## config.mk

```make
export PLATFORM = ihp-sg13g2
export DESIGN_NAME = demux_8ch
export DESIGN_NICKNAME = d
export VERILOG_FILES = /design/src/rtl/demux_pkg.sv /design/src/rtl/demux_ptr_cnt.sv /design/src/rtl/demux_8ch.sv
export SDC_FILE = /design/constraint.sdc
export NUM_CORES = 1
export LEC_CHECK = 0
export ABC_AREA = 1
export ABC_CLOCK_PERIOD_IN_PS = 1200
export BUFFER_PORTS_ARGS = -buffer_cell sg13g2_buf_2
export CORE_MARGIN = 20
export CORE_UTILIZATION = 43
export DETAILED_ROUTE_END_ITERATION = 7
export PLACE_DENSITY = 0.68
export SKIP_LAST_GASP = 1
export SYNTH_ARGS = -nofsm -noshare
export SYNTH_HDL_FRONTEND = slang
export SYNTH_SLANG_ARGS = --single-unit
```

## constraint.sdc

```tcl
create_clock -name clk -period 1.2 [get_ports clk]
set_clock_uncertainty 0.2 [all_clocks]
set_input_delay 0.24 -clock clk [delete_from_list [all_inputs] [get_ports clk]]
set_output_delay 0.24 -clock clk [all_outputs]
set_load 0.02 [all_outputs]
```

## src/rtl/demux_pkg.sv

```systemverilog
// rtl/demux_pkg.sv - shared defaults and mode encoding for the 8-channel demultiplexer
package demux_pkg;

    localparam int DEMUX_N_CH  = 8;
    localparam int DEMUX_SEL_W = $clog2(DEMUX_N_CH);

    typedef enum logic {
        MODE_ADDR = 1'b0,
        MODE_RR   = 1'b1
    } mode_e;

endpackage

```

## src/rtl/demux_ptr_cnt.sv

```systemverilog
// rtl/demux_ptr_cnt.sv - round-robin pointer, frame wrap and auto_en edge detection
module demux_ptr_cnt
    import demux_pkg::*;
#(
    parameter int N_CH  = DEMUX_N_CH,
    parameter int SEL_W = $clog2(N_CH)
) (
    input  logic             clk,
    input  logic             rst_n,
    input  logic             i_clear,
    input  logic             i_valid,
    input  logic             i_auto_en,
    output logic [SEL_W-1:0] o_ptr,
    output logic [SEL_W-1:0] o_wr_ptr,
    output logic             o_wrap
);

    logic [SEL_W-1:0] r_ptr;
    logic             r_auto_prev;
    logic             w_rise;
    logic             w_fall;
    logic             w_adv;
    logic [SEL_W-1:0] w_wr_ptr;

    // Entering round-robin restarts the frame at channel 0 in the same cycle,
    // so a bit arriving with the rising edge of auto_en lands on channel 0.
    assign w_rise   = i_auto_en & ~r_auto_prev;
    assign w_fall   = ~i_auto_en & r_auto_prev;
    assign w_wr_ptr = w_rise ? '0 : r_ptr;
    assign w_adv    = i_valid & i_auto_en & ~i_clear;

    assign o_ptr    = r_ptr;
    assign o_wr_ptr = w_wr_ptr;
    assign o_wrap   = w_adv & (w_wr_ptr == SEL_W'(N_CH - 1));

    // Pointer advances on accepted round-robin bits; leaving round-robin or
    // clearing abandons the partial frame.
    always_ff @(posedge clk or negedge rst_n) begin
        if (!rst_n) begin
            r_ptr       <= '0;
            r_auto_prev <= 1'b0;
        end else begin
            r_auto_prev <= i_auto_en;
            if (i_clear || w_fall) begin
                r_ptr <= '0;
            end else if (w_adv) begin
                r_ptr <= w_wr_ptr + SEL_W'(1);
            end else if (w_rise) begin
                r_ptr <= '0;
            end
        end
    end

endmodule

```

## src/rtl/demux_8ch.sv

```systemverilog
// rtl/demux_8ch.sv - serial bit demultiplexer with addressed and round-robin modes
module demux_8ch
    import demux_pkg::*;
#(
    parameter int N_CH  = DEMUX_N_CH,
    parameter int SEL_W = $clog2(N_CH)
) (
    input  logic             clk,
    input  logic             rst_n,
    input  logic             in_valid,
    input  logic             in_data,
    input  logic [SEL_W-1:0] sel,
    input  logic             auto_en,
    input  logic             clear,
    output logic [N_CH-1:0]  out_q,
    output logic [N_CH-1:0]  out_strobe,
    output logic             frame_done,
    output logic [SEL_W-1:0] ptr
);

    mode_e            w_mode;
    logic [SEL_W-1:0] w_rr_idx;
    logic [SEL_W-1:0] w_idx;
    logic             w_wrap;
    logic             w_accept;
    logic [N_CH-1:0]  w_onehot;
    logic [N_CH-1:0]  r_q;
    logic [N_CH-1:0]  r_strobe;
    logic             r_frame_done;

    demux_ptr_cnt #(
        .N_CH  (N_CH),
        .SEL_W (SEL_W)
    ) u_ptr_cnt (
        .clk       (clk),
        .rst_n     (rst_n),
        .i_clear   (clear),
        .i_valid   (in_valid),
        .i_auto_en (auto_en),
        .o_ptr     (ptr),
        .o_wr_ptr  (w_rr_idx),
        .o_wrap    (w_wrap)
    );

    assign w_mode   = auto_en ? MODE_RR : MODE_ADDR;
    assign w_idx    = (w_mode == MODE_RR) ? w_rr_idx : sel;
    assign w_accept = in_valid & ~clear;
    assign w_onehot = N_CH'(1) << w_idx;

    // Capture the routed bit and flag the written channel for one cycle;
    // clear wins over a valid bit in the same cycle.
    always_ff @(posedge clk or negedge rst_n) begin
        if (!rst_n) begin
            r_q          <= '0;
            r_strobe     <= '0;
            r_frame_done <= 1'b0;
        end else if (clear) begin
            r_q          <= '0;
            r_strobe     <= '0;
            r_frame_done <= 1'b0;
        end else begin
            r_strobe     <= w_accept ? w_onehot : '0;
            r_frame_done <= w_wrap;
            if (w_accept) begin
                r_q[w_idx] <= in_data;
            end
        end
    end

    assign out_q      = r_q;
    assign out_strobe = r_strobe;
    assign frame_done = r_frame_done;

endmodule
```

==> summary.md, run 1 <==
| Metric | Value |
|---|---|
| CP Cell Sequence | nand3_1, nand2_1, nor2_1, nand2_1, nand2_1, nand2_1 |
| Hold slack final | about 28 ps |
| Tapcells | 0 |
| I/O Pins | 29 |
| Clk root buf | buf_2 |
| Max Cap Viol | 0 |
| Post-synth cell types | 13 |
| Filler Cell Count | between 200 and 250 |
| Slowest CP cell | dfrbpq_1 |
| Chip Height | ~100 µm |
| Status | complete, no violations |
| WL final | 3170 µm |
| P&R area growth vs syn | 20.8% |
| Global-route wire length before repair | between 5000 and 6000 µm |
| Syn Nets | 121 |
| Routability cong. | 0.523 |
| Seq/Total Area, Yosys | roughly three fifths |
| Placed instance area | slightly above 0.002 mm² |
| Multi-input gate area | 597 µm² |
| CTS max path bufs | 2 |
| # hold bufs at CTS | 0 |
| Post-layout nets | ~170 |
| Clock-pin slew on the worst setup and hold paths | 70 ps |
| DR vias | 798 |
| Static leakage | between 100 and 150 nW |
| Worst Path Max Fanout | 5 |
| Yosys warns | 1 |
| Yosys top cell by area | dfrbpq_1 |
| Die area | 0.0108 mm² |
| # diodes | 0 |
| Tmin final | between 1000 and 1500 ps |
| HP Class | primary input to register |
| DRT iter0 DRCs | 26 |
| Starting Density | between 40% and 50% |
| IO Port Bufs | 28 |
| DRT Pass-1 Iters | 4 |
| CTS tree | built |
| Post-route cell area | 0.00213 mm² |
| GRT Residual Overflow | 0 |
| CP max stage delay | between 200 and 250 ps |
| Worst-Skew Late Latency | around 200 ps |
| Slew Viols, Final | 0 |
| Ratio of cells with drive above 1 in the final layout | around 25% |
| P per Cell Area | around 600 mW/mm² |
| Vias/cell | ~5.1 |
| GRT Total Usage | ~4.6% |
| Mapped cell area | 0.00176 mm² |
| Share of the synthesized area in the top cell type | about three fifths |
| CTS Buf Count | 5 |
| Hold Fails Final Rpt | 0 |
| CP bufs+invs | 0 |
| Number of routed nets with antenna violations | 0 |
| Critical path's most frequent cell | nand2_1 |
| Critical Path Sink Type | register |
| Mapped Cells | 112 |
| Synth top area cells | dfrbpq_1 58%, nand2_1 13%, nand3_1 5.7% |
| Largest net degree at the start of global routing | 9 |
| VDD IR max | about 0.0033 V |
| Syn Area/Cell | ~16 µm² |
| Worst Path Arrival | approximately 1000 ps |
| Die X | 104 µm |
| Final setup viols | 0 |
| Vias in the first global route | around 840 |
| WS Path Type | register to register |
| Detailed Place HPWL | ~2500 µm |
| Row Count | 16 |
| Worst EP required | ~1100 ps |
| Most numerous cell in the Yosys netlist | nand2_1 |
| Drt wl/cell | roughly 20 µm |
| Synth Register Bits | 21 |
| Max-fanout violation count | 0 |
| Unrepaired setup endpoints after global routing | false |
| Ys flop type | dfrbpq_1 |
| # H-tree levels | 2 |
| Worst-Margin Slew | 174 ps |
| Period utilization | about 91% |
| FF/Latch Area | between 0.001 and 0.0015 mm² |
| Drc violations | 0 |
| Worst Setup Start Kind | register |
| Fmax | between 900 and 1000 MHz |
| Commonest cells post-synth | 32 x nand2_1, 21 x dfrbpq_1, 16 x inv_1 |
| Clock sink count | 21 |
| Crit path max-delay family | simple AND/OR/NAND/NOR gates |
| CORE AREA | around 0.0039 mm² |
| Initial antenna violation count | 0 |
| Total power | approximately 1.3 mW |
| Slew headroom | 93.1% |
## state kept, by name (all words and copies together) (netlist names)
register               cells
out_q                      8
out_strobe                 8
u_ptr_cnt.r_auto_prev      1
frame_done                 1
u_ptr_cnt.o_ptr            3
## power breakdown
part           internal, mW  switching, mW
clock network        0.0908          0.153
registers             0.950        0.00345
logic                0.0301         0.0488
total                  1.07          0.205
## through the flow
stage          worst slack [ps]  cells  setup TNS [ps]  util, %
6_report                    102    157               0     55.1
3_3_place_gp               7.59    149               0     53.4
4_1_cts                    64.8    157               0     55.0
3_5_place_dp              -34.4    149           -69.4     53.4
5_1_grt                    7.64    157               0     55.1
2_1_floorplan               149    112               0        -
## cell families (layout without fill, tap and decap cells)
kind of cell,count (synthesis),in the layout,share of synthesized area (%)
flops,21,21,58.4
buf+inv,18,63,7.93
simple gates,70,70,31.8
compound gates,3,3,1.85
## cell type report
cell class | instances | share of cell area [%]
flip-flops and latches | 21 | 48.3
clock inverters | 3 | 0.767
clock buffers | 5 | 2.13
multi-input cells | 73 | 28.0
repair buffers | 38 | 16.3
inverters | 17 | 4.43
## placed cells by master (no fill, tap or decap)
cell	n
nor2_1	9
nor2b_1	9
buf_2	35
inv_1	19
nor3_1	5
a21oi_1	2
and2_1	2
a21oi_2	1
nor2_2	2
inv_2	1
dfrbpq_1	21
nand3_1	11
buf_1	7
nand2_1	32
buf_8	1
## layer usage
layer / global-route usage (%) / routed length (µm) / part of all wire (%)
Metal5: 0 / 0 / 0
Metal4: 0 / 45 / 1.4
Metal3: 7.37 / 1440 / 45
Metal2: 11.6 / 1690 / 53
## worst paths after layout
kind                                                 startpoint                               to  slack, ps  cells after the start
worst min register to register             out_q[4]$_DFFE_PN0P_             out_q[4]$_DFFE_PN0P_        160                      3
min in group asynchronous                                 rst_n          out_strobe[0]$_DFF_PN0_         70                      1
worst min-delay path                                    auto_en  u_ptr_cnt.r_auto_prev$_DFF_PN0_         30                      2
worst max-delay path            u_ptr_cnt.r_auto_prev$_DFF_PN0_             out_q[1]$_DFFE_PN0P_        100                      6
worst max register to register  u_ptr_cnt.r_auto_prev$_DFF_PN0_             out_q[1]$_DFFE_PN0P_        100                      6
max in group asynchronous                                 rst_n             out_q[0]$_DFFE_PN0P_        490                      2
## what timing repair did
item	in CTS	in global routing
setup buffers	0	0
endpoints found under the setup margin	0	2
gates resized for setup	0	1
Note: power is estimated with default switching activity, not from simulation.
==> run 2, diff against run 1 <==
SYNTH_HIERARCHICAL = 1   (was not set)
==> run 2 against run 1 <==
  * Maximum frequency decreased by 1.1%
  * Clock-buffer cell count unchanged
  * Die area increased by 4.2%
  * Sequential share of layout area decreased by 4.5 points
  * Flip-flop and latch count unchanged
  * Register-to-register slack about the same
  * Global-route usage increased by 0.27 points
  * Worst setup slack got worse by 13 ps
  * Via count increased by 7.8%
  * Hold slack improved by 59 ps
  * Synthesized area increased by 6.8%
  * Synthesized cell count increased by 12%
  * Largest power group unchanged
==> summary.md, run 2 <==
| Metric | Value |
|---|---|
| Die X | 106 µm (was 104 µm) |
| Final WS setup | 89.6 ps (was 102 ps) |
| Starting Density | 47.3% (was 45.6%) |
| Pre-CTS setup slack | -72.3 ps (was -34.4 ps) |
| Most common cell after layout, fill and taps aside | nand2_1 (was buf_2) |
| Post-layout nets | 184 (was 165) |
| DRT Pass-1 Iters | 4 (unchanged) |
| Number of routed nets with antenna violations | 0 (unchanged) |
| I/O Pins | 29 (unchanged) |
| Hold Fails Final Rpt | 0 (unchanged) |
| Die area | 0.0113 mm² (was 0.0108 mm²) |
| Highest routed layer | Metal4 (unchanged) |
| WS Path Type | register to register (unchanged) |
| Routed Metal3 length | 1570 µm (was 1440 µm) |
| Slew Viols, Final | 0 (unchanged) |
| R2r setup slk | 90 ps (was 100 ps) |
| Drt wl/cell | 19.5 µm (was 20.2 µm) |
| Slew headroom | 92.7% (was 93.1%) |
| Initial antenna violation count | 0 (unchanged) |
| Detailed Place HPWL | 2780 µm (was 2530 µm) |
| Mapped cell area | 0.00188 mm² (was 0.00176 mm²) |
| Wl on Metal2 | 1860 µm (was 1690 µm) |
| Vias/cell | 4.89 (was 5.08) |
| Routability cong. | 0.524 (was 0.523) |
| Compound-cell area share of the yosys netlist | 1.74% (was 1.85%) |
| Ratio of cells with drive above 1 in the final layout | 37.5% (was 25.5%) |
| Global-route wire length before repair | 5880 µm (was 5290 µm) |
| WL final | 3430 µm (was 3170 µm) |
| Syn Area/Cell | 15.1 µm² (was 15.7 µm²) |
| Max Cap Viol | 0 (unchanged) |
| Status | complete, no violations (unchanged) |
| # hold bufs at CTS | 0 (unchanged) |
| Fmax | 901 MHz (was 911 MHz) |
| Critical Path Sink Type | register (unchanged) |
| P&R area growth vs syn | 24.8% (was 20.8%) |
| Yosys top cell by area | dfrbpq_1 (unchanged) |
| Synth top area cells | dfrbpq_1 55%, nand2_1 16%, nor2b_1 4.8% (was dfrbpq_1 58%, nand2_1 13%, nand3_1 5.7%) |
| HP Class | primary input to async pin (was primary input to register) |
| Commonest cells post-synth | 42 x nand2_1, 21 x dfrbpq_1, 13 x inv_1 (was 32 x nand2_1, 21 x dfrbpq_1, 16 x inv_1) |
| Max-fanout violation count | 0 (unchanged) |
| VDD IR max | 0.00415 V (was 0.00334 V) |
| Tmin final | 1110 ps (was 1100 ps) |
| Period utilization | 92.5% (was 91.5%) |
| P per Cell Area | 549 mW/mm² (was 600 mW/mm²) |
| Simple-Gate Fraction of Synth Area | 37.8% (was 31.8%) |
| Xor and xnor fraction of the mapped netlist area | 0% (unchanged) |
| Worst-Margin Slew | 182 ps (was 174 ps) |
| Most numerous cell in the Yosys netlist | nand2_1 (unchanged) |
| # H-tree levels | 2 (unchanged) |
| Seq/Total Area, Yosys | 54.7% (was 58.4%) |
| Mapped Cells | 125 (was 112) |
| Worst Setup Start Kind | register (unchanged) |
| R2R depth | 10 (was 6) |
| Synth Register Bits | 21 (unchanged) |
| Static leakage | 111 nW (was 112 nW) |
| IO Port Bufs | 28 (unchanged) |
| GRT Residual Overflow | 0 (unchanged) |
| Clk root buf | buf_2 (unchanged) |
| Final setup viols | 0 (unchanged) |
| Clock-pin slew on the worst setup and hold paths | 60 ps (was 70 ps) |
| CTS Buf Count | 5 (unchanged) |
| CTS max path bufs | 2 (unchanged) |
| Drc violations | 0 (unchanged) |
| Metal4 WL post-DR | 9 µm (was 45 µm) |
| Slowest CP cell | dfrbpq_1 (unchanged) |
| Filler Cell Count | 230 (was 242) |
| Chip Height | 106 µm (was 104 µm) |
| GRT Total Usage | 4.88% (was 4.61%) |
| Multi-input gate area | 782 µm² (was 597 µm²) |
| Worst-Skew Late Latency | 200 ps (about the same) |
| Post-synth cell types | 17 (was 13) |
| CTS tree | built (unchanged) |
| FF/Latch Area | 0.00103 mm² (unchanged) |
| CORE AREA | 0.00398 mm² (was 0.00386 mm²) |
| Vias in the first global route | 954 (was 844) |
| # diodes | 0 (unchanged) |
| Clock sink count | 21 (unchanged) |
| Row Count | 16 (unchanged) |
| CP max stage delay | 190 ps (was 230 ps) |
| Worst Path Arrival | 990 ps (was 980 ps) |
| Total power | 1.29 mW (was 1.28 mW) |
| Unrepaired setup endpoints after global routing | true (was false) |
| Largest net degree at the start of global routing | 9 (unchanged) |
| CP Cell Sequence | inv_2, nand2_2, nand2_2, inv_1, nand2_2, nand2_2, nor2_2, nand2_1, nand2_1, nand2_1 (was nand3_1, nand2_1, nor2_1, nand2_1, nand2_1, nand2_1) |
| Critical path's most frequent cell | nand2_2 (was nand2_1) |
| Yosys warns | 4 (was 1) |
| Tapcells | 0 (unchanged) |
| Mux contribution to synthesized area | 0% (unchanged) |
| Worst EP required | 1080 ps (about the same) |
| Reg2reg start | u_ptr_cnt/r_auto_prev$_DFF_PN0_ (was u_ptr_cnt.r_auto_prev$_DFF_PN0_) |
| Postcts setup bufs | 0 (unchanged) |
| Most frequent cells in the layout | 37 x nand2_1, 36 x buf_2, 21 x dfrbpq_1, 16 x inv_1 (was 35 x buf_2, 32 x nand2_1, 21 x dfrbpq_1, 19 x inv_1, 11 x nand3_1) |
| Syn Nets | 134 (was 121) |
| DRT iter0 DRCs | 46 (was 26) |
| Ys flop type | dfrbpq_1 (unchanged) |
| Worst Path Max Fanout | 8 (was 5) |
| Share of the synthesized area in the top cell type | 54.7% (was 58.4%) |
| R2R Path End | out_q[6]$_DFFE_PN0P_ (was out_q[1]$_DFFE_PN0P_) |
| DR vias | 860 (was 798) |
| Main combinational cell family by area after synthesis | simple AND/OR/NAND/NOR gates (unchanged) |
run 2: changes by cell type in the layout (fill, tap and decap cells not counted), sizes merged:
cell,delta
a21oi,-2
buf,+6
inv,-1
nand2,+18
nand2b,+2
nand3,-4
nor2,-1
nor2b,+3
nor3,-4
o21ai,+2
run 2: stage by stage:
| stage | cell area, µm² | std cells | setup TNS, ps | util, % | hold WS, ps |
|---|---|---|---|---|---|
| 4_1_cts | 2320 | 177 | 0 | 58.3 | 86.8 |
| 5_1_grt | 2350 | 176 | -7.46 | 59.0 | 73.8 |
| 3_3_place_gp | 2260 | 169 | -356 | 56.7 | 142 |
| 2_1_floorplan | 1880 | 125 | 0 | - | 72.2 |
| 6_report | 2350 | 176 | 0 | 59.0 | 86.8 |
| 3_5_place_dp | 2260 | 169 | -622 | 56.7 | 143 |
run 2: worst max path at each step:
stage,startpoint,end,slack [ps],depth (start not counted)
floorplan,auto_en,out_q[2]$_DFFE_PN0P_,100,8
global placement,auto_en,out_q[6]$_DFFE_PN0P_,-70,10
detailed placement,auto_en,frame_done$_DFF_PN0_,-70,7
CTS,u_ptr_cnt/r_auto_prev$_DFF_PN0_,out_q[2]$_DFFE_PN0P_,2,10
global route,u_ptr_cnt/r_auto_prev$_DFF_PN0_,out_q[2]$_DFFE_PN0P_,-7,10
finish,u_ptr_cnt/r_auto_prev$_DFF_PN0_,out_q[6]$_DFFE_PN0P_,90,10
run 2: cell type report:
type	count	share of cell area, %
flip-flops and latches	21	43.8
clock buffers	5	1.93
repair buffers	44	16.0
inverters	16	4.25
clock inverters	3	0.696
multi-input cells	87	33.3
run 2: repair_timing:
action                     in CTS  in global routing
pin swaps                       0                  4
gates resized for setup         1                 10
gates cloned                    0                  0
setup endpoints to repair       1                 14
run 2: worst max-delay path, delay by kind of cell, from the launching register on:
kind                   cells  cell delay, ps
and+or+nand+nor            8             530
buffers and inverters      2              80
DFF                        1             190
run 2: cells by family after synthesis:
logic type	count (synthesis)
AOI/OAI and AO/OA	3
and+or+nand+nor	84
DFF	21
buffers and inverters	17
run 2: metal layers:
layer / up-vias / global-route usage [%]
Metal1: 492 / -
Metal2: 366 / 12.4
Metal3: 2 / 7.70
Metal4: 0 / 0
Metal5: - / 0
run 2: power breakdown:
| group | internal, mW | total [mW] | switching, mW |
|---|---|---|---|
| clock network | 0.0906 | 0.239 | 0.148 |
| registers | 0.952 | 0.954 | 0.00281 |
| logic | 0.0350 | 0.0962 | 0.0612 |
